This design was run with modified .lib files in place of the original ASAP7 PDK's. Gate delays, capacitances and power were changed (see the excerpt below), so these are not the results of the original ASAP7. The PDK's .lef, .gds and wire RC files are unchanged.

[src/rtl/dmem_lsu_pkg.sv]
// Shared encodings for the data-memory load/store unit: access sizes, FSM states, lane count.
package dmem_lsu_pkg;
  localparam int LANES  = 4;
  localparam int LANE_W = $clog2(LANES);

  localparam logic [1:0] SZ_B = 2'b00;
  localparam logic [1:0] SZ_H = 2'b01;
  localparam logic [1:0] SZ_W = 2'b10;
  localparam logic [1:0] SZ_X = 2'b11;

  typedef enum logic [1:0] {
    ST_IDLE   = 2'd0,
    ST_ACCESS = 2'd1,
    ST_WRITE  = 2'd2,
    ST_RESP   = 2'd3
  } state_e;

  // An illegal size counts as misaligned so one check covers both error causes.
  function automatic logic req_bad(input logic [1:0] size, input logic [LANE_W-1:0] lane);
    case (size)
      SZ_B:    return 1'b0;
      SZ_H:    return lane[0];
      SZ_W:    return |lane;
      default: return 1'b1;
    endcase
  endfunction
endpackage

[src/rtl/dmem_lsu_lane_align.sv]
// Byte-lane steering: extracts and extends load data, and merges sub-word store data into a read word.
module dmem_lsu_lane_align
  import dmem_lsu_pkg::*;
(
  input  logic [31:0]       mem_data,
  input  logic [1:0]        size,
  input  logic              sext,
  input  logic [LANE_W-1:0] lane,
  input  logic [15:0]       wr_data,
  output logic [31:0]       ld_data,
  output logic [31:0]       st_data
);

  logic [7:0]  byte_v;
  logic [15:0] half_v;

  always_comb begin
    byte_v  = mem_data[{lane, 3'b000} +: 8];
    half_v  = lane[1] ? mem_data[31:16] : mem_data[15:0];
    ld_data = mem_data;
    st_data = mem_data;
    case (size)
      SZ_B: begin
        ld_data = {{24{sext & byte_v[7]}}, byte_v};
        st_data[{lane, 3'b000} +: 8] = wr_data[7:0];
      end
      SZ_H: begin
        ld_data = {{16{sext & half_v[15]}}, half_v};
        if (lane[1]) st_data[31:16] = wr_data;
        else         st_data[15:0]  = wr_data;
      end
      default: ;
    endcase
  end

endmodule

[src/rtl/dmem_lsu.sv]
// Load/store initiator for a word-only data memory; sub-word stores are read-modify-write.
// state  | meaning
// IDLE   | waiting for Req; latches the request and screens alignment
// ACCESS | memory addressed; load captured, word store written, or sub-word merge built
// WRITE  | merged word written back for a byte/half store
// RESP   | one-cycle Done pulse with Err
module dmem_lsu
  import dmem_lsu_pkg::*;
#(
  parameter int ADDRESS_WIDTH = 16,
  parameter int DATA_WIDTH    = 32
) (
  input  logic                     Clk,
  input  logic                     Rst_n,
  input  logic                     Req,
  input  logic                     Wr,
  input  logic [1:0]               Size,
  input  logic                     Sext,
  input  logic [ADDRESS_WIDTH+1:0] Addr,
  input  logic [DATA_WIDTH-1:0]    WrData,
  output logic [DATA_WIDTH-1:0]    RdData,
  output logic                     Done,
  output logic                     Err,
  output logic                     Busy,
  output logic [ADDRESS_WIDTH-1:0] MemAddress,
  output logic [DATA_WIDTH-1:0]    MemWriteData,
  input  logic [DATA_WIDTH-1:0]    MemData,
  output logic                     MemWrite
);

  state_e                   state_q, state_d;
  logic                     wr_q, wr_d;
  logic [1:0]               size_q, size_d;
  logic                     sext_q, sext_d;
  logic [LANE_W-1:0]        lane_q, lane_d;
  logic [DATA_WIDTH-1:0]    wdata_q, wdata_d;
  logic [DATA_WIDTH-1:0]    rd_data_q, rd_data_d;
  logic                     done_q, done_d;
  logic                     err_q, err_d;
  logic                     mem_write_q, mem_write_d;
  logic [DATA_WIDTH-1:0]    mem_wdata_q, mem_wdata_d;
  logic [ADDRESS_WIDTH-1:0] mem_addr_q, mem_addr_d;
  logic [DATA_WIDTH-1:0]    ld_data, st_data;

  dmem_lsu_lane_align u_align (
    .mem_data (MemData),
    .size     (size_q),
    .sext     (sext_q),
    .lane     (lane_q),
    .wr_data  (wdata_q[15:0]),
    .ld_data  (ld_data),
    .st_data  (st_data)
  );

  always_comb begin
    state_d     = state_q;
    wr_d        = wr_q;
    size_d      = size_q;
    sext_d      = sext_q;
    lane_d      = lane_q;
    wdata_d     = wdata_q;
    rd_data_d   = rd_data_q;
    done_d      = 1'b0;
    err_d       = 1'b0;
    mem_write_d = 1'b0;
    mem_wdata_d = mem_wdata_q;
    mem_addr_d  = mem_addr_q;
    case (state_q)
      ST_IDLE: begin
        if (Req) begin
          wr_d       = Wr;
          size_d     = Size;
          sext_d     = Sext;
          lane_d     = Addr[1:0];
          wdata_d    = WrData;
          mem_addr_d = Addr[ADDRESS_WIDTH+1:2];
          if (req_bad(Size, Addr[1:0])) begin
            state_d = ST_RESP;
            done_d  = 1'b1;
            err_d   = 1'b1;
          end else begin
            state_d = ST_ACCESS;
            // Word store is raised here so the memory samples it at the end of ACCESS.
            if (Wr && Size == SZ_W) begin
              mem_write_d = 1'b1;
              mem_wdata_d = WrData;
            end
          end
        end
      end
      ST_ACCESS: begin
        if (!wr_q) begin
          rd_data_d = ld_data;
          state_d   = ST_RESP;
          done_d    = 1'b1;
        end else if (size_q == SZ_W) begin
          state_d = ST_RESP;
          done_d  = 1'b1;
        end else begin
          mem_write_d = 1'b1;
          mem_wdata_d = st_data;
          state_d     = ST_WRITE;
        end
      end
      ST_WRITE: begin
        state_d = ST_RESP;
        done_d  = 1'b1;
      end
      ST_RESP: state_d = ST_IDLE;
      default: state_d = ST_IDLE;
    endcase
  end

  always_ff @(posedge Clk) begin
    if (!Rst_n) begin
      state_q     <= ST_IDLE;
      wr_q        <= 1'b0;
      size_q      <= SZ_B;
      sext_q      <= 1'b0;
      lane_q      <= '0;
      wdata_q     <= '0;
      rd_data_q   <= '0;
      done_q      <= 1'b0;
      err_q       <= 1'b0;
      mem_write_q <= 1'b0;
      mem_wdata_q <= '0;
      mem_addr_q  <= '0;
    end else begin
      state_q     <= state_d;
      wr_q        <= wr_d;
      size_q      <= size_d;
      sext_q      <= sext_d;
      lane_q      <= lane_d;
      wdata_q     <= wdata_d;
      rd_data_q   <= rd_data_d;
      done_q      <= done_d;
      err_q       <= err_d;
      mem_write_q <= mem_write_d;
      mem_wdata_q <= mem_wdata_d;
      mem_addr_q  <= mem_addr_d;
    end
  end

  // Gating with Rst_n keeps a reset landing mid-write from corrupting the target word.
  assign MemWrite     = mem_write_q & Rst_n;
  assign MemWriteData = mem_wdata_q;
  assign MemAddress   = mem_addr_q;
  assign RdData       = rd_data_q;
  assign Done         = done_q;
  assign Err          = err_q;
  assign Busy         = (state_q != ST_IDLE);

endmodule
[config.mk]
export PLATFORM = asap7
export DESIGN_NAME = dmem_lsu
export DESIGN_NICKNAME = d
export VERILOG_FILES = /design/src/rtl/dmem_lsu_pkg.sv /design/src/rtl/dmem_lsu_lane_align.sv /design/src/rtl/dmem_lsu.sv
export SDC_FILE = /design/constraint.sdc
export NUM_CORES = 1
export LEC_CHECK = 0
export ABC_AREA = 1
export BUFFER_PORTS_ARGS = -buffer_cell BUFx2_ASAP7_75t_R
export CORE_MARGIN = 1
export CORE_UTILIZATION = 45
export CORNER = WC
export DETAILED_ROUTE_END_ITERATION = 10
export MAX_ROUTING_LAYER = M5
export PLACE_DENSITY = 0.79
export SLEW_MARGIN = 20
export SYNTH_ARGS = -nofsm -noshare
export SYNTH_HDL_FRONTEND = slang
export SYNTH_SLANG_ARGS = --single-unit
export TNS_END_PERCENT = 10
export WC_NLDM_LIB_FILES = /design/modified/asap7sc7p5t_AO_RVT_SS_nldm_211120.lib /design/modified/asap7sc7p5t_INVBUF_RVT_SS_nldm_220122.lib /design/modified/asap7sc7p5t_OA_RVT_SS_nldm_211120.lib /design/modified/asap7sc7p5t_SIMPLE_RVT_SS_nldm_211120.lib /design/modified/asap7sc7p5t_SEQ_RVT_SS_nldm_220123.lib
[constraint.sdc]
# times in ps, capacitances in fF
create_clock -name Clk -period 440 [get_ports Clk]
set_input_delay 22 -clock Clk [delete_from_list [all_inputs] [get_ports Clk]]
set_output_delay 22 -clock Clk [all_outputs]
set_load 1 [all_outputs]
[asap7_excerpts/config.mk]
# Excerpt of asap7/config.mk
# A value set with ?= is a default, which the design's own settings replace.
export DONT_USE_CELLS          = *x1p*_ASAP7* *xp*_ASAP7*
export DONT_USE_CELLS          += SDF* ICG*
export IO_PLACER_H             ?= M4
export IO_PLACER_V             ?= M5
export MIN_ROUTING_LAYER       ?= M2
export MIN_CLK_ROUTING_LAYER   ?= M4
export MAX_ROUTING_LAYER       ?= M7
[asap7_excerpts/tech.lef]
# Excerpt of asap7/lef/asap7_tech_1x_201209.lef
LAYER M2
  TYPE ROUTING ;
  DIRECTION HORIZONTAL ;
  WIDTH 0.018 ;
  PITCH 0.045 0.036 ;
END M2
LAYER M3
  TYPE ROUTING ;
  DIRECTION VERTICAL ;
  PITCH 0.036 ;
  WIDTH 0.018 ;
END M3
LAYER M4
  TYPE ROUTING ;
  DIRECTION HORIZONTAL ;
  PITCH 0.048 ;
  WIDTH 0.024 ;
END M4
LAYER M5
  TYPE ROUTING ;
  DIRECTION VERTICAL ;
  PITCH 0.048 ;
  WIDTH 0.024 ;
END M5
LAYER M6
  TYPE ROUTING ;
  DIRECTION HORIZONTAL ;
  PITCH 0.064 ;
  WIDTH 0.032 ;
END M6
LAYER M7
  TYPE ROUTING ;
  DIRECTION VERTICAL ;
  PITCH 0.064 ;
  WIDTH 0.032 ;
  TYPE ROUTING ;
  DIRECTION VERTICAL ;
END M7
# Excerpt of asap7/lef/asap7sc7p5t_28_R_1x_220121a.lef
SITE asap7sc7p5t
  CLASS CORE ;
  SIZE 0.054 BY 0.270 ;
END asap7sc7p5t
[asap7_excerpts/setRC.tcl]
# Excerpt of asap7/setRC.tcl
# Resistance in kohm and capacitance in fF, per um of wire. Final timing uses extracted values instead.
set_layer_rc -layer M2 -resistance 4.62311E-02 -capacitance 1.84542E-01
set_layer_rc -layer M3 -resistance 3.63251E-02 -capacitance 1.53955E-01
set_layer_rc -layer M4 -resistance 2.03083E-02 -capacitance 1.89434E-01
set_layer_rc -layer M5 -resistance 1.93005E-02 -capacitance 1.71593E-01
set_layer_rc -layer M6 -resistance 1.18619E-02 -capacitance 1.76146E-01
set_layer_rc -layer M7 -resistance 1.25311E-02 -capacitance 1.47030E-01
set_wire_rc -signal -resistance 3.23151E-02 -capacitance 1.73323E-01
set_wire_rc -clock -resistance 5.13971E-02 -capacitance 1.44549E-01
[asap7_excerpts/modified/cells.lib]
/* modified .lib (not the original values) */
/* Excerpt of the modified library that the flow read. Cells: for some kinds of gate, the type with
   the most instances after synthesis (run 1). It also covers part of the worst setup path after
   synthesis (run 1). Delay tables are given for some arcs of that path, cut to the rows and columns
   near its slews and loads. The other tables are samples, cut to their first index points. Units
   and nominal conditions, the same in each file, are given once. Other cells, attributes and tables
   are omitted. */
/* /design/modified/asap7sc7p5t_AO_RVT_SS_nldm_211120.lib (modified) */
library (asap7sc7p5t_AO_RVT_SS_nldm_211120) {
  delay_model : table_lookup;
  capacitive_load_unit (1,ff);
  leakage_power_unit : "1pW";
  time_unit : "1ps";
  voltage_unit : "1V";
  input_threshold_pct_fall : 50;
  input_threshold_pct_rise : 50;
  nom_voltage : 0.63;
  output_threshold_pct_fall : 50;
  output_threshold_pct_rise : 50;
  slew_lower_threshold_pct_fall : 10;
  slew_lower_threshold_pct_rise : 10;
  slew_upper_threshold_pct_fall : 90;
  slew_upper_threshold_pct_rise : 90;
  lu_table_template (delay_template_7x7_x1) {
    variable_1 : input_net_transition;
    variable_2 : total_output_net_capacitance;
  }
  cell (AO21x1_ASAP7_75t_R) {
    area : 0.08748;
    leakage_power () {
      value : 1292.41;
    }
    pin (Y) {
      direction : output;
      function : "(A1 * A2) + (B)";
      timing () {
        related_pin : "A1";
        timing_sense : positive_unate;
        timing_type : combinational;
        cell_rise (delay_template_7x7_x1) {
          index_1 ("5, 10, 20");
          index_2 ("0.72, 1.44");
          values ( \
            "40.7205, 49.3855", \
            "42.8043, 51.4744", \
            "46.8346, 55.4482" \
          );
        }
      }
    }
    pin (A1) {
      direction : input;
      capacitance : 0.565957;
      rise_capacitance : 0.565957;
      fall_capacitance : 0.557766;
    }
    pin (A2) {
      direction : input;
      capacitance : 0.581077;
      rise_capacitance : 0.580815;
      fall_capacitance : 0.581077;
    }
    pin (B) {
      direction : input;
      capacitance : 0.582055;
      rise_capacitance : 0.577875;
      fall_capacitance : 0.582055;
    }
  }
}
/* /design/modified/asap7sc7p5t_INVBUF_RVT_SS_nldm_220122.lib (modified) */
library (asap7sc7p5t_INVBUF_RVT_SS_nldm_211120) {
  lu_table_template (delay_template_7x7_x1) {
    variable_1 : input_net_transition;
    variable_2 : total_output_net_capacitance;
  }
  cell (BUFx12f_ASAP7_75t_R) {
    area : 0.26244;
    pin (Y) {
      direction : output;
      function : "A";
      timing () {
        related_pin : "A";
        timing_sense : positive_unate;
        timing_type : combinational;
        cell_fall (delay_template_7x7_x1) {
          index_1 ("20, 40");
          index_2 ("5.76, 11.52, 23.04");
          values ( \
            "52.0161, 58.2468, 68.6352", \
            "64.2703, 70.644, 81.0985" \
          );
        }
      }
    }
    pin (A) {
      direction : input;
      capacitance : 2.21931;
      rise_capacitance : 2.21931;
      fall_capacitance : 2.21832;
    }
  }
  cell (BUFx2_ASAP7_75t_R) {
    area : 0.0729;
    leakage_power () {
      value : 1885.9;
    }
    pin (Y) {
      direction : output;
      function : "A";
    }
    pin (A) {
      direction : input;
      capacitance : 0.51663;
      rise_capacitance : 0.51663;
      fall_capacitance : 0.516502;
    }
  }
  cell (INVx1_ASAP7_75t_R) {
    area : 0.04374;
    leakage_power () {
      value : 594.013;
    }
    pin (Y) {
      direction : output;
      function : "!A";
      timing () {
        related_pin : "A";
        timing_sense : negative_unate;
        timing_type : combinational;
        cell_rise (delay_template_7x7_x1) {
          index_1 ("5, 10");
          index_2 ("0.72, 1.44, 2.88");
          values ( \
            "9.83667, 14.4771, 23.6399", \
            "11.5884, 16.2608, 25.4342" \
          );
        }
      }
    }
    pin (A) {
      direction : input;
      capacitance : 0.596129;
      rise_capacitance : 0.596129;
      fall_capacitance : 0.595455;
    }
  }
}
/* /design/modified/asap7sc7p5t_OA_RVT_SS_nldm_211120.lib (modified) */
library (asap7sc7p5t_OA_RVT_SS_nldm_211120) {
  lu_table_template (delay_template_7x7_x1) {
    variable_1 : input_net_transition;
    variable_2 : total_output_net_capacitance;
  }
  power_lut_template (power_template_7x7_x1) {
    variable_1 : input_transition_time;
    variable_2 : total_output_net_capacitance;
  }
  cell (OAI21x1_ASAP7_75t_R) {
    area : 0.11664;
    leakage_power () {
      value : 2730.17;
    }
    pin (Y) {
      direction : output;
      function : "(!A1 * !A2) + (!B)";
      timing () {
        related_pin : "A1";
        timing_sense : negative_unate;
        timing_type : combinational;
        cell_fall (delay_template_7x7_x1) {
          index_1 ("5, 10, 20");
          index_2 ("1.44, 2.88");
          values ( \
            "15.8203, 22.9996", \
            "17.3302, 24.5725", \
            "20.2501, 27.5239" \
          );
        }
      }
      timing () {
        related_pin : "A2";
        timing_sense : negative_unate;
        timing_type : combinational;
        cell_rise (delay_template_7x7_x1) {
          index_1 ("40, 80, 160");
          index_2 ("2.88, 5.76, 11.52");
          values ( \
            "42.7958, 63.4424, 104.709", \
            "52.5841, 74.9585, 116.285", \
            "66.3282, 93.4103, 138.694" \
          );
        }
      }
      internal_power () {
        related_pin : "B";
        when : "(!A1 * A2)";
        rise_power (power_template_7x7_x1) {
          index_1 ("5, 10");
          index_2 ("0.72, 1.44");
          values ( \
            "0.153585, 0.155506", \
            "0.150855, 0.152772" \
          );
        }
      }
    }
    pin (A1) {
      direction : input;
      capacitance : 0.956263;
      rise_capacitance : 0.956263;
      fall_capacitance : 0.947186;
    }
    pin (A2) {
      direction : input;
      capacitance : 0.813161;
      rise_capacitance : 0.813161;
      fall_capacitance : 0.811424;
    }
    pin (B) {
      direction : input;
      capacitance : 1.08583;
      rise_capacitance : 1.08498;
      fall_capacitance : 1.08583;
    }
  }
}
/* /design/modified/asap7sc7p5t_SIMPLE_RVT_SS_nldm_211120.lib (modified) */
library (asap7sc7p5t_SIMPLE_RVT_SS_nldm_211120) {
  lu_table_template (delay_template_7x7_x1) {
    variable_1 : input_net_transition;
    variable_2 : total_output_net_capacitance;
  }
  power_lut_template (power_template_7x7_x1) {
    variable_1 : input_transition_time;
    variable_2 : total_output_net_capacitance;
  }
  cell (AND2x2_ASAP7_75t_R) {
    area : 0.08748;
    leakage_power () {
      value : 2890.83;
    }
    pin (Y) {
      direction : output;
      function : "(A * B)";
      timing () {
        related_pin : "A";
        timing_sense : positive_unate;
        timing_type : combinational;
        cell_rise (delay_template_7x7_x1) {
          index_1 ("5, 10");
          index_2 ("1.44, 2.88, 5.76");
          values ( \
            "50.7136, 60.8822, 78.7922", \
            "53.2691, 63.4328, 81.3553" \
          );
        }
      }
    }
    pin (A) {
      direction : input;
      capacitance : 0.496721;
      rise_capacitance : 0.496721;
      fall_capacitance : 0.485241;
    }
    pin (B) {
      direction : input;
      capacitance : 0.544331;
      rise_capacitance : 0.543776;
      fall_capacitance : 0.544331;
    }
  }
  cell (NAND2x1_ASAP7_75t_R) {
    area : 0.08748;
    leakage_power () {
      value : 1550.25;
    }
    pin (Y) {
      direction : output;
      function : "(!A) + (!B)";
      timing () {
        related_pin : "A";
        timing_sense : negative_unate;
        timing_type : combinational;
        cell_rise (delay_template_7x7_x1) {
          index_1 ("5, 10");
          index_2 ("0.72, 1.44");
          values ( \
            "26.8712, 35.3917", \
            "29.8228, 38.4165" \
          );
        }
      }
    }
    pin (A) {
      direction : input;
      capacitance : 1.13763;
      rise_capacitance : 1.13763;
      fall_capacitance : 1.09768;
    }
    pin (B) {
      direction : input;
      capacitance : 1.13707;
      rise_capacitance : 1.13695;
      fall_capacitance : 1.13707;
    }
  }
  cell (NOR2x1_ASAP7_75t_R) {
    area : 0.08748;
    leakage_power () {
      value : 1393.11;
    }
    pin (Y) {
      direction : output;
      function : "(!A * !B)";
      timing () {
        related_pin : "B";
        timing_sense : negative_unate;
        timing_type : combinational;
        cell_fall (delay_template_7x7_x1) {
          index_1 ("40, 80");
          index_2 ("0.72, 1.44");
          values ( \
            "19.5678, 24.5116", \
            "26.4992, 33.4597" \
          );
        }
      }
      internal_power () {
        related_pin : "B";
        rise_power (power_template_7x7_x1) {
          index_1 ("5, 10");
          index_2 ("0.72, 1.44, 2.88");
          values ( \
            "0.0895315, 0.0908345, 0.09155", \
            "0.087131, 0.088694, 0.0900015" \
          );
        }
      }
    }
    pin (A) {
      direction : input;
      capacitance : 0.864989;
      rise_capacitance : 0.840045;
      fall_capacitance : 0.864989;
    }
    pin (B) {
      direction : input;
      capacitance : 0.879202;
      rise_capacitance : 0.879202;
      fall_capacitance : 0.877617;
    }
  }
  cell (NOR2x2_ASAP7_75t_R) {
    area : 0.1458;
    pin (Y) {
      direction : output;
      function : "(!A * !B)";
      timing () {
        related_pin : "A";
        timing_sense : negative_unate;
        timing_type : combinational;
        cell_rise (delay_template_7x7_x1) {
          index_1 ("10, 20, 40, 80");
          index_2 ("1.44, 2.88");
          values ( \
            "14.6473, 19.1174", \
            "17.282, 21.7809", \
            "20.8335, 26.1481", \
            "25.1348, 31.8937" \
          );
        }
      }
    }
    pin (A) {
      direction : input;
      capacitance : 1.66532;
      rise_capacitance : 1.61786;
      fall_capacitance : 1.66532;
    }
    pin (B) {
      direction : input;
      capacitance : 1.77304;
      rise_capacitance : 1.77304;
      fall_capacitance : 1.77072;
    }
  }
}
/* /design/modified/asap7sc7p5t_SEQ_RVT_SS_nldm_220123.lib (modified) */
library (asap7sc7p5t_SEQ_RVT_SS_nldm_220123) {
  lu_table_template (delay_template_7x7) {
    variable_1 : input_net_transition;
    variable_2 : total_output_net_capacitance;
  }
  power_lut_template (passive_power_template_7x1) {
    variable_1 : input_transition_time;
  }
  cell (DFFHQNx1_ASAP7_75t_R) {
    area : 0.2916;
    leakage_power () {
      value : 3746.41;
    }
    pin (QN) {
      direction : output;
      function : "IQN";
      timing () {
        related_pin : "CLK";
        timing_sense : non_unate;
        timing_type : rising_edge;
        cell_fall (delay_template_7x7) {
          index_1 ("5, 10");
          index_2 ("0.72, 1.44");
          values ( \
            "80.6637, 90.3843", \
            "82.7848, 92.5003" \
          );
        }
      }
    }
    pin (CLK) {
      direction : input;
      capacitance : 0.401974;
      rise_capacitance : 0.40191;
      fall_capacitance : 0.401974;
      internal_power () {
        when : "(!D * !QN)";
        fall_power (passive_power_template_7x1) {
          index_1 ("5, 10");
          values ( \
            "0.32945, 0.327915" \
          );
        }
      }
    }
    pin (D) {
      direction : input;
      capacitance : 0.472253;
      rise_capacitance : 0.472253;
      fall_capacitance : 0.466791;
    }
    ff (IQN,IQNN) {
      clocked_on : "CLK";
      next_state : "!D";
    }
  }
}
The following results are with the modified .lib, not the original.
== Yosys cells after proc, flatten, opt, wreduce, memory -nomap -nowiden ==
Index checks and enable logic that the tools add are counted.

* Bits of input ports: 89
* Register bits: 107
* Output and inout bits: 84

* Muxes and demuxes: 31
* Shift operators: 3
* Equality and inequality tests: 12
* Add/sub/neg operators: 1
* Reduce and logical (&&, ||, !) cells: 11
* Bitwise logic cells: 4

{| class="wikitable"
|+ Operators with widths
! operator !! number
|-
| $pmux W32 S2 || 3
|-
| $mux W32 || 5
|-
| $mux W16 || 3
|-
| $bwmux W32 || 1
|-
| $shift A8 B7 Y32 const A || 1
|-
| $shiftx A32 B6 Y8 || 1
|-
| $shiftx A8 B7 Y32 || 1
|-
| $mux W1 || 13
|-
| $ne A2 B2 Y1 const B || 5
|-
| $eq A2 B2 Y1 const B || 4
|-
| $pmux W2 S4 || 1
|-
| $neg A5 Y7 || 1
|-
| $eq A2 B1 Y1 const B || 3
|-
| $logic_not A2 Y1 || 3
|-
| $pmux W1 S3 || 2
|-
| $reduce_and A2 Y1 || 3
|-
| $reduce_and A6 Y1 || 1
|-
| $mux W2 || 2
|-
| $reduce_bool A2 Y1 || 2
|-
| $and A1 B1 Y1 || 3
|-
| $pmux W1 S2 || 1
|-
| $reduce_or A2 Y1 || 1
|-
| $logic_and A1 B1 Y1 || 1
|-
| $not A1 Y1 || 1
|}

== Logic depth before layout (Yosys ltp) ==
Gate-level depths: netlist (run 1).

* Word-level depth: 7
* Gate-level depth with buffers: 11
* Depth with buffers taken out: 9

== Modules after synthesis ==
From an unflattened synthesis (run 1), not the netlist that was laid out.

* Cell total of the unflattened synthesis: 1100
* Area total of the unflattened synthesis: 118.710 um2

{| class="wikitable"
|+ Modules (own cells, without submodules)
! module !! times used !! seq. area each (um2) !! area an instance (um2) !! cells an instance
|-
| dmem_lsu || 1 || 31.201 || 73.600 || 619
|-
| dmem_lsu_lane_align || 1 || 0.000 || 45.111 || 481
|}

== Worst setup path after synthesis (run 1) ==
No wires, ideal clock.

* Path kind: reg2reg
* Start: register lane_q[1]
* End: register rd_data_q[24], in the netlist RdData[24]
* Data required time: 405.2 ps
* Buffers on the path: 3
* Stages on the path, launching flop included: 9
* Library setup time: 34.8 ps
* Clock period less this slack: 502.5 ps
* Data arrival time: 467.8 ps
* Setup slack: -62.5 ps
* Cell sequence: DFFHQNx1 BUFx6f BUFx12f NOR2x2 OAI21x1 OAI21x1 BUFx6f NOR2x1 NOR2x1

* Longest elaborated chain between the ends: 3
* Elaborated cells on any way between the ends: 5
* Those cells by class: shift (1); mux (2); bitwise (2)

{| class="wikitable"
|+ RTL lines
! what !! line !! source
|-
| from (decl) || dmem_lsu.sv:35 || <nowiki>logic [LANE_W-1:0] lane_q, lane_d;</nowiki>
|-
| from (signal assigned) || dmem_lsu.sv:133 || <nowiki>lane_q <= lane_d;</nowiki>
|-
| $shiftx A32 B6 Y8 / $mux W16 (equally long branches) || dmem_lsu_lane_align.sv:18, dmem_lsu_lane_align.sv:19 ||
|-
| $and A1 B1 Y1 (on tied branches) || dmem_lsu_lane_align.sv:24, dmem_lsu_lane_align.sv:28 ||
|-
| $pmux W32 S2 * || dmem_lsu_lane_align.sv:22 || <nowiki>case (size)</nowiki>
|-
| to (signal assigned) || dmem_lsu.sv:135 || <nowiki>rd_data_q <= rd_data_d;</nowiki>
|-
| to (decl) || dmem_lsu.sv:37 || <nowiki>logic [DATA_WIDTH-1:0] rd_data_q, rd_data_d;</nowiki>
|}

Every way passes the cells marked *; elsewhere a longest branch is shown, timed or not.
A chain may end at the register's enable or synchronous reset.

== Final worst setup path (run 1) ==
* Start: register lane_q[1]
* End: register rd_data_q[27], in the netlist RdData[27]

The elaborated chain is that of the path after synthesis.

== Cells and area after synthesis (run 1), for the excerpt's cell types ==
{| class="wikitable"
|+ Cells by type
! cell !! number !! area of all instances (um2)
|-
| NOR2x1 || 315 || 27.556
|-
| INVx1 || 151 || 6.605
|-
| OAI21x1 || 109 || 12.714
|-
| DFFHQNx1 || 107 || 31.201
|-
| AO21x1 || 40 || 3.499
|-
| BUFx2 || 28 || 2.041
|-
| NAND2x1 || 12 || 1.050
|-
| AND2x2 || 10 || 0.875
|-
| NOR2x2 || 8 || 1.166
|-
| BUFx12f || 1 || 0.262
|-
| types not in the excerpt (11) || 208 || 23.911
|-
| total || 989 || 110.881
|}

== Cell delays on the worst setup path before layout (run 1) ==
No wires, ideal clock.

* Path kind: reg2reg
* Launch clock arrival: 0.0 ps

{| class="wikitable"
|+ Arc by arc
! cell !! arc !! edges !! input slew (ps) !! load (fF) !! arc delay (ps) !! output arrival (ps)
|-
| DFFHQNx1 || CLK->QN || rise->fall || 0.0 || 1.14 || 84.2 || 84.2
|-
| BUFx6f || A->Y || fall->fall || 42.3 || 5.61 || 70.7 || 154.9
|-
| BUFx12f || A->Y || fall->fall || 31.3 || 8.89 || 62.4 || 217.3
|-
| NOR2x2 || A->Y || fall->rise || 28.6 || 0.96 || 17.2 || 234.5
|-
| OAI21x1 || A1->Y || rise->fall || 18.2 || 2.28 || 24.0 || 258.5
|-
| OAI21x1 || A2->Y || fall->rise || 41.3 || 6.42 || 68.5 || 327.0
|-
| BUFx6f || A->Y || rise->rise || 123.7 || 8.79 || 101.8 || 428.8
|-
| NOR2x1 || B->Y || rise->fall || 54.4 || 0.88 || 23.3 || 452.1
|-
| NOR2x1 || B->Y || fall->rise || 29.3 || 0.47 || 15.6 || 467.8
|}

* Data arrival time: 467.8 ps
* Data required time: 405.2 ps
* Setup slack: -62.5 ps

The following results are with the modified .lib, not the original.
==> run_results.csv, run 1 <==
group,metric,value,unit
place,gp_congestion,0.672,
detailed_routing,first_iter_violations,130,
detailed_routing,avgRoutedWirePerCell,2.02,microns
sta,final-max-slew-violation-count,0,
pwr,power_leakage,2260,nW
sta,rsz0062_at_grt,"yes",
sta,max_slew_margin,33.4,%
detailed_routing,wirelength_m2,1160,microns
sta,setup_tns,-4535,ps
global_routing,grt_use_total,15.9,%
clock_tree,clk_latency,201,ps
floorplanning,dieArea,313,sq um
detailed_routing,m4_length,283,microns
pwr,powerDensity,4010,mW/mm^2
detailed_routing,drtPass1Iterations,4,
detailed_routing,antenna_left,0,
floorplanning,pin_count,173,
critical_path,crit_fanout,8,
pwr,max-vdd-ir-drop,1.77,mV
critical_path,cp.required,610,ps
status,status,"finished, violations left",
sta,layout_setup_ws,-83.5,ps
synthesis,synthTopCellsByArea,"DFFHQNx1 28%, NOR2x1 25%, OAI21x1 11%",
synthesis,ys.flop_type,"DFFHQNx1",
layout,drive_above_1_share,46.8,%
sta,skew,17.0,ps
sta,hold_viol,0,
place,place_ws,-62.4,ps
synthesis,synth-seq-cells,107,
synthesis,synth.most_common_cell,"NOR2x1",
detailed_routing,routed_wl,3220,microns
synthesis,syn-instance-count,989,
critical_path,worstReg2RegEnd,"RdData[27]",
critical_path,r2r_slack,-83,ps
detailed_routing,vias,10300,
layout,nNetsFinal,1560,
floorplanning,core_area,241,sq um
sta,fmax,1910,MHz
sta,min_period,523,ps
critical_path,critical_path_arrival,694,ps
sta,setup_viol,70,
layout,n_antenna_cell,0,
synthesis,yosysTopAreaCellShare,28.1,%
clock_tree,cts_htree_levels,3,
clock_tree,cts.clk_slew.worst_paths,94,ps
synthesis,syn_nets,1078,
sta,worstMarginPinSlew,213,ps
global_routing,grt_pass1_wl,4990,microns
synthesis,synthTopCellsByCount,"315 x NOR2x1, 151 x INVx1, 109 x OAI21x1",
sta,finalCritPeriodShare,119,%
clock_tree,cts_sinks,107,
critical_path,rr_startpoint,"lane_q[1]",
synthesis,avgSynthCellArea,0.112,sq um
status,violations,"negative setup slack",
floorplanning,rows,57,
global_routing,grt_overflow,0,
layout,fillers,1143,
clock_tree,cts_made_buffers,9,
floorplanning,start_util,46.0,%
synthesis,ys_warn_count,1,
detailed_routing,drc,0,
synthesis,ys_async_sr_fraction,0,%
critical_path,reg2reg_depth,9,
hold_path,holdPathEnd,"MemAddress[9]",
critical_path,end_kind,"flip-flop",
detailed_routing,wl_m3,1670,microns
critical_path,crit_type,"flip-flop to flip-flop",
synthesis,ys_seq_area_share,28.1,%
floorplanning,die_height,17.7,microns
hold_path,min-delay-path-class,"primary input to flip-flop",
synthesis,synth_cell_types,21,
synthesis,yosysTopAreaCell,"DFFHQNx1",
place,numPortBuffers,172,
layout,areaGrowthSynthToFinish,40.1,%
clock_tree,cts_tree,"done",
hold_path,hold_start,"Addr[11]",
detailed_routing,avgViaCountPerCell,6.46,
hold_path,whs_path_depth,5,
global_routing,grt_pass1_vias,9829,
critical_path,startpoint_type,"flip-flop",
clock_tree,cts_max_path_buffers,2,
flow_run,cap_viol_max_count,0,
global_routing,grt_max_degree,35,
synthesis,synth_area,111,sq um
clock_tree,cts_root_buffer,"BUFx4",
place,dp_hpwl,2210,microns
floorplanning,die_width,17.7,microns
-- area by class of cell --
class / count / area (sq um) / area share (%)
multi-input cells: 664 / 68.0 / 43.8
inverters: 164 / 7.64 / 4.92
flip-flops and latches: 107 / 31.2 / 20.1
well taps: 114 / 3.32 / 2.14
clock buffers: 11 / 1.33 / 0.854
repair buffers: 525 / 43.0 / 27.7
clock inverters: 5 / 0.758 / 0.488
-- cell usage in the layout (no fill, tap or decap), drive strengths merged --
| master | n |
|---|---|
| CKINVDC | 1 |
| OAI21 | 109 |
| NAND2 | 12 |
| AO21 | 40 |
| DFFHQN | 107 |
| BUF | 536 |
| AND2 | 10 |
| INV | 168 |
| NOR3 | 49 |
| AOI21 | 17 |
| AND3 | 1 |
| NOR2 | 324 |
| OA21 | 102 |
-- critical path: stages, from the launching register on --
cell	delay [ps]
DFFHQNx3	179
BUFx6f	81
NOR2x2	19
NOR2x2	19
NOR3x1	21
INVx2	17
OAI21x1	26
BUFx6f	90
NOR2x1	22
NOR2x1	17
-- cell families after synthesis --
family | synth area share (%)
flops | 28.1
compound gates | 25.8
buf+inv | 11.3
simple gates | 34.8
-- routing by layer --
metal	share of wire (%)	track usage (%)	vias to the layer above
M1	-	-	4034
M2	36	27.1	5464
M3	52	26.5	655
M4	8.8	2.45	122
M5	3.4	2.89	0
M6	0	-	0
M7	0	-	-
-- state kept, by name (all words and copies together), names as in the netlist --
name	flops
mem_write_q	1
MemWriteData	32
sext_q	1
size_q	2
wr_q	1
RdData	32
MemAddress	16
lane_q	2
Err	1
Done	1
state_q	2
wdata_q	16
-- what timing repair did --
item | CTS | global route
cloned | 3 | 0
endpoints found under the setup margin | 70 | 118
hold endpoints to repair | 107 | 12
pin swaps | 9 | 5
hold buffers | 256 | 7
setup buffers | 5 | 2
-- through the flow --
stage	instances	hold slack [ps]	total power, mW	util, %	cell area [sq um]
global placement	1301	86.3	0.453	54.1	130
CTS	1581	-70.0	0.613	63.9	154
finish	1590	12.7	0.622	64.4	155
floorplan	989	30.3	0.384	-	111
global route	1590	0.575	0.645	64.4	155
detailed placement	1301	86.6	0.456	54.1	130
-- power by group --
| part | internal (mW) | total [mW] | switching, mW |
|---|---|---|---|
| logic | 0.115 | 0.290 | 0.173 |
| clock network | 0.0433 | 0.125 | 0.0820 |
| registers | 0.192 | 0.207 | 0.0150 |
| total | 0.350 | 0.622 | 0.270 |
-- worst max path at each step --
stage | start | endpoint | slack (ps) | cells past startpoint
finish | lane_q[1] | RdData[27] | -83 | 9
floorplan | lane_q[1] | RdData[24] | -63 | 8
global placement | lane_q[1] | RdData[14] | -55 | 4
CTS | lane_q[1] | RdData[27] | -76 | 9
global route | state_q[0] | Busy | -94 | 5
detailed placement | lane_q[1] | RdData[14] | -62 | 4
No activity file was read; power rests on OpenSTA's default activity.
==> run 2: changes to the inputs <==
--- a/config.mk
+++ b/config.mk
@@ -5,14 +5,14 @@
 export SDC_FILE = /design/constraint.sdc
 export NUM_CORES = 1
 export LEC_CHECK = 0
-export ABC_AREA = 1
+export ABC_AREA = 0
 export BUFFER_PORTS_ARGS = -buffer_cell BUFx2_ASAP7_75t_R
 export CORE_MARGIN = 1
 export CORE_UTILIZATION = 45
 export CORNER = WC
 export DETAILED_ROUTE_END_ITERATION = 10
 export MAX_ROUTING_LAYER = M5
-export PLACE_DENSITY = 0.79
+export PLACE_DENSITY = 0.81
 export SLEW_MARGIN = 20
 export SYNTH_ARGS = -nofsm -noshare
 export SYNTH_HDL_FRONTEND = slang
The following results are with the modified .lib, not the original.
==> run_results.csv, run 2 <==
group,metric,value,unit
hold_path,min-delay-path-class,"primary input to flip-flop",
clock_tree,cts_max_path_buffers,2,
layout,final_cells,1256,
sta,setup_tns,-15327,ps
synthesis,avgSynthCellArea,0.118,sq um
synthesis,ys_warn_count,1,
synthesis,synthTopCellsByCount,"115 x INVx1, 107 x DFFHQNx1, 92 x BUFx2",
synthesis,ys_seq_area_share,34.4,%
sta,hold_ws,9.03,ps
synthesis,synth_cell_types,31,
place,dp_hpwl,1850,microns
clock_tree,cts_root_buffer,"BUFx4",
clock_tree,cts_sinks,107,
sta,worstMarginPinSlew,237,ps
status,violations,"negative setup slack",
sta,hold_viol,0,
clock_tree,cts_made_buffers,9,
sta,max_slew_margin,25.9,%
layout,drive_above_1_share,56.5,%
detailed_routing,first_iter_violations,268,
pwr,powerDensity,4540,mW/mm^2
status,status,"finished, violations left",
critical_path,end_kind,"flip-flop",
synthesis,synth.most_common_cell,"INVx1",
detailed_routing,drc,0,
layout,fin_area,125,sq um
layout,n_antenna_cell,0,
place,place_ws,-184,ps
global_routing,grt_overflow,0,
global_routing,grt_pass1_vias,8067,
clock_tree,clk_latency,194,ps
layout,layout_common_cells,"414 x BUFx2, 113 x INVx1, 104 x DFFHQNx1",
floorplanning,die_height,16.2,microns
floorplanning,core_area,199,sq um
pwr,p_sw,0.225,mW
place,placedCellCount,1042,
critical_path,crit_type,"flip-flop to flip-flop",
layout,final_common_cell,"BUFx2",
synthesis,synthTopCellsByArea,"DFFHQNx1 34%, AO21x1 7.7%, OA211x2 7.7%",
critical_path,crit_fanout,16,
floorplanning,dieArea,263,sq um
synthesis,synth_area,90.8,sq um
critical_path,slowest_delay,155,ps
detailed_routing,vias,8853,
synthesis,yosysTopAreaCellShare,34.4,%
synthesis,syn-instance-count,767,
sta,setup_viol,106,
critical_path,cpMaxStageDelayCell,"DFFHQNx2",
place,numPortBuffers,172,
critical_path,startpoint_type,"flip-flop",
sta,finalCritPeriodShare,139,%
sta,skew,15.2,ps
synthesis,ys_async_sr_fraction,0,%
global_routing,grt_use_total,15.8,%
pwr,seqPwrFrac,36.7,%
detailed_routing,routed_wl,2770,microns
sta,rsz0062_at_grt,"yes",
clock_tree,cts_tree,"done",
layout,areaGrowthSynthToFinish,38.2,%
pwr,p_sw_share,39.5,%
floorplanning,rows,52,
detailed_routing,drtPass1Iterations,4,
sta,layout_setup_ws,-172,ps
clock_tree,cts.clk_slew.worst_paths,83,ps
layout,multiInputGateArea,46.4,sq um
layout,fillers,970,
floorplanning,start_util,45.7,%
pwr,pwr-share-comb,41.9,%
detailed_routing,avgRoutedWirePerCell,2.21,microns
detailed_routing,avgViaCountPerCell,7.05,
layout,nNetsFinal,1236,
pwr,intPower,0.343,mW
sta,fmax,1630,MHz
synthesis,synth-seq-cells,107,
critical_path,critical_path_arrival,807,ps
pwr,power_leakage,1730,nW
pwr,p_clk_share,21.4,%
sta,final-max-slew-violation-count,0,
detailed_routing,antenna_left,0,
flow_run,cap_viol_max_count,0,
critical_path,path_cells,"AND2x2, OA211x2, AO21x1, OR2x2, AO32x1",
pwr,max-vdd-ir-drop,1.86,mV
synthesis,yosysTopAreaCell,"DFFHQNx1",
floorplanning,pin_count,173,
synthesis,ys.flop_type,"DFFHQNx1",
floorplanning,die_width,16.2,microns
synthesis,syn_nets,856,
global_routing,grt_pass1_wl,4090,microns
critical_path,cp.required,635,ps
place,placed_area,107,sq um
sta,min_period,612,ps
clock_tree,cts_htree_levels,3,
place,gp_congestion,0.649,
global_routing,grt_max_degree,33,
layout,register_area,31.2,sq um
## run 2: cell count changes in the layout (fill, tap and decap cells not counted), sizes merged, moves of 48 or more
cell   delta
NOR2    -320
OA211    +61
NOR3     -48
OAI21   -108
INV      -48
OA21     -61
NAND2    +67
## run 2: power groups by stage
stage / logic, mW / registers (mW) / clock network, mW
finish: 0.239 / 0.209 / 0.122
global route: 0.250 / 0.211 / 0.127
CTS: 0.228 / 0.209 / 0.121
detailed placement: 0.205 / 0.215 / 0
global placement: 0.203 / 0.215 / 0
floorplan: 0.154 / 0.212 / 0
## run 2: layer usage
metal | global-route usage [%] | vias to the layer above | routed length (microns)
M1 | - | 3376 | -
M2 | 26.4 | 4574 | 923
M3 | 25.1 | 780 | 1360
M4 | 3.78 | 123 | 368
M5 | 3.79 | 0 | 116
M6 | - | 0 | 0
M7 | - | - | 0
## run 2: path summary, 6_finish.rpt
path                         start          endpoint  slack [ps]  cells past startpoint
setup / recovery         lane_q[1]   MemWriteData[4]        -172                      5
hold / removal          MemData[2]         RdData[2]           9                      4
setup reg to reg         lane_q[1]   MemWriteData[4]        -172                      5
hold reg to reg   MemWriteData[18]  MemWriteData[18]         123                      2
## run 2: kinds of logic after synthesis
family | after synthesis | share of synthesized area [%]
AO/OA/AOI/OAI | 273 | 34.7
buffers and inverters | 227 | 15.3
flip-flops | 107 | 34.4
AND/OR/NAND/NOR | 160 | 15.7
## run 2: layout make-up
class	count	area share, %
inverters	117	4.13
clock inverters	4	0.488
flip-flops and latches	107	24.9
clock buffers	12	1.20
repair buffers	477	29.9
well taps	104	2.42
multi-input cells	435	37.0
## run 2: metrics by stage
step	power (mW)	utilization (%)
floorplan	0.366	-
global placement	0.418	54.1
detailed placement	0.420	54.1
CTS	0.558	62.2
global route	0.587	63.2
finish	0.570	63.2
## run 2: worst max-delay path: cells and delay by family, from the launching register on
| family | cells | cell delay (ps) |
|---|---|---|
| flip-flops | 1 | 155 |
| AO/OA/AOI/OAI | 3 | 244 |
| AND/OR/NAND/NOR | 2 | 212 |
## run 2: timing repair
item                                   CTS  global route
gates resized for setup                 15            36
hold buffers                           179             9
pin swaps                                2            14
endpoints found under the hold margin  101             9
setup endpoints to repair              107           125
gates cloned                             2             4
setup buffers                            2             2
==> run 3: changes to the inputs <==
--- a/config.mk
+++ b/config.mk
@@ -10,6 +10,7 @@
 export CORE_MARGIN = 1
 export CORE_UTILIZATION = 45
 export CORNER = WC
+export CTS_CLUSTER_SIZE = 14
 export DETAILED_ROUTE_END_ITERATION = 10
 export MAX_ROUTING_LAYER = M5
 export PLACE_DENSITY = 0.81
@@ -17,5 +18,5 @@
 export SYNTH_ARGS = -nofsm -noshare
 export SYNTH_HDL_FRONTEND = slang
 export SYNTH_SLANG_ARGS = --single-unit
-export TNS_END_PERCENT = 10
+export TNS_END_PERCENT = 100
 export WC_NLDM_LIB_FILES = /design/modified/asap7sc7p5t_AO_RVT_SS_nldm_211120.lib /design/modified/asap7sc7p5t_INVBUF_RVT_SS_nldm_220122.lib /design/modified/asap7sc7p5t_OA_RVT_SS_nldm_211120.lib /design/modified/asap7sc7p5t_SIMPLE_RVT_SS_nldm_211120.lib /design/modified/asap7sc7p5t_SEQ_RVT_SS_nldm_220123.lib
The following results are with the modified .lib, not the original.
==> run_results.csv, run 3 (synthesis results as in run 2) <==
group,metric,value,unit
clock_tree,cts_max_path_buffers,2,
layout,fin_util,66.2,%
layout,final_common_cell,"BUFx2",
detailed_routing,drtPass1Iterations,4,
detailed_routing,antenna_left,0,
critical_path,cpMaxStageDelayCell,"DFFHQNx2",
critical_path,startpoint_type,"flip-flop",
floorplanning,die_width,16.2,microns
critical_path,reg2reg_depth,6,
global_routing,grt_overflow,0,
status,status,"finished, violations left",
hold_path,min-delay-path-class,"primary input to flip-flop",
global_routing,grt_max_degree,36,
floorplanning,core_area,199,sq um
hold_path,whs_path_depth,5,
sta,hold_ws,8.68,ps
pwr,max-vdd-ir-drop,1.64,mV
pwr,finalPower,0.596,mW
place,placedCellCount,1036,
clock_tree,cts_htree_levels,3,
layout,final_cells,1283,
clock_tree,cts_made_buffers,9,
layout,drive_above_1_share,61.1,%
place,numPortBuffers,172,
clock_tree,cts.clk_slew.worst_paths,88,ps
critical_path,critical_path_arrival,819,ps
critical_path,slowest_delay,158,ps
layout,nNetsFinal,1263,
place,dp_hpwl,1860,microns
place,gp_congestion,0.647,
sta,worstMarginPinSlew,233,ps
clock_tree,clk_latency,199,ps
sta,rsz0062_at_grt,"yes",
global_routing,grt_pass1_vias,8278,
sta,skew,16.9,ps
clock_tree,cts_tree,"done",
layout,layout_common_cells,"443 x BUFx2, 113 x INVx1, 102 x DFFHQNx1",
global_routing,grt_use_total,16.6,%
sta,setup_tns,-15247,ps
place,placed_area,107,sq um
floorplanning,dieArea,263,sq um
sta,layout_setup_ws,-178,ps
layout,fin_area,132,sq um
critical_path,crit_cells,6,
detailed_routing,avgRoutedWirePerCell,2.27,microns
flow_run,cap_viol_max_count,0,
sta,min_period,618,ps
sta,finalCritPeriodShare,140,%
pwr,power_leakage,1860,nW
floorplanning,start_util,45.7,%
detailed_routing,first_iter_violations,223,
layout,areaGrowthSynthToFinish,44.9,%
status,violations,"negative setup slack",
clock_tree,cts_sinks,107,
critical_path,path_buf_inv,1,
critical_path,end_kind,"flip-flop",
sta,fmax,1620,MHz
sta,max_slew_margin,27.0,%
critical_path,crit_fanout,8,
detailed_routing,routed_wl,2910,microns
detailed_routing,vias,9162,
detailed_routing,drc,0,
sta,setup_viol,106,
global_routing,grt_pass1_wl,4230,microns
layout,n_antenna_cell,0,
critical_path,cp.required,641,ps
detailed_routing,avgViaCountPerCell,7.14,
place,place_ws,-164,ps
floorplanning,rows,52,
pwr,powerDensity,4530,mW/mm^2
sta,final-max-slew-violation-count,0,
critical_path,path_cells,"BUFx6f, AND2x4, OA211x2, AO21x1, OR2x2, AO32x1",
layout,fillers,890,
clock_tree,cts_root_buffer,"BUFx4",
critical_path,cp_top_family,"compound AO/OA/AOI/OAI gates",
floorplanning,pin_count,173,
critical_path,crit_type,"flip-flop to flip-flop",
floorplanning,die_height,16.2,microns
sta,hold_viol,0,
==> run 3: changes by cell type in the layout (fill, tap and decap cells not counted), moves of 2 or more <==
cell,change
AND2x2,-6
AND2x4,+8
BUFx12f,+6
BUFx16f,+2
BUFx2,+29
BUFx3,-9
BUFx4f,+2
BUFx6f,-6
DFFHQNx1,-2
DFFHQNx2,+2
INVx2,-2
INVx3,+2
NAND2x1,-39
NAND2x2,+39
==> run 3: path summary, 6_finish.rpt <==
| check | to | slack (ps) | start |
|---|---|---|---|
| setup / recovery | MemWriteData[3] | -178 | lane_q[1] |
| setup reg to reg | MemWriteData[3] | -178 | lane_q[1] |
| hold / removal | RdData[10] | 9 | MemData[26] |
| hold reg to reg | MemWriteData[13] | 123 | MemWriteData[13] |
==> run 3: repair_timing <==
action | CTS | global route
setup endpoints to repair | 106 | 132
resized for setup | 76 | 38
cloned | 8 | 3
pin swaps | 14 | 26
endpoints found under the hold margin | 100 | 3
hold buffers | 183 | 3
setup buffers | 9 | 26
==> run 3: cell type report <==
cell class                      count  area, sq um  share of cell area (%)
Clock buffer                       11         1.20                   0.909
Clock inverter                      5        0.685                   0.521
Inverter                          117         5.22                    3.97
Multi-Input combinational cell    437         49.4                    37.5
Sequential cell                   107         31.3                    23.8
Tap cell                          104         3.03                    2.30
Timing Repair Buffer              502         40.8                    31.0
==> run 3: where the power goes <==
part / switching (mW) / total (mW) / internal [mW]
Sequential: 0.0167 / 0.209 / 0.192
Combinational: 0.150 / 0.272 / 0.121
Clock: 0.0775 / 0.115 / 0.0372
Total: 0.244 / 0.596 / 0.350
==> run 3: tightest hold or removal path: stages <==
cell and delay (ps):
BUFx2 41, BUFx2 75, AOI21x1 34, OA21x2 39
AOI221x1 34
==> run 3: metal layers <==
metal | track usage [%] | up-vias | part of all wire [%] | wire, microns
M1 | - | 3432 | - | -
M2 | 27.6 | 4812 | 33 | 963
M3 | 27.1 | 793 | 51 | 1480
M4 | 3.36 | 125 | 12 | 354
M5 | 3.86 | 0 | 3.7 | 107
M6 | - | 0 | 0 | 0
M7 | - | - | 0 | 0
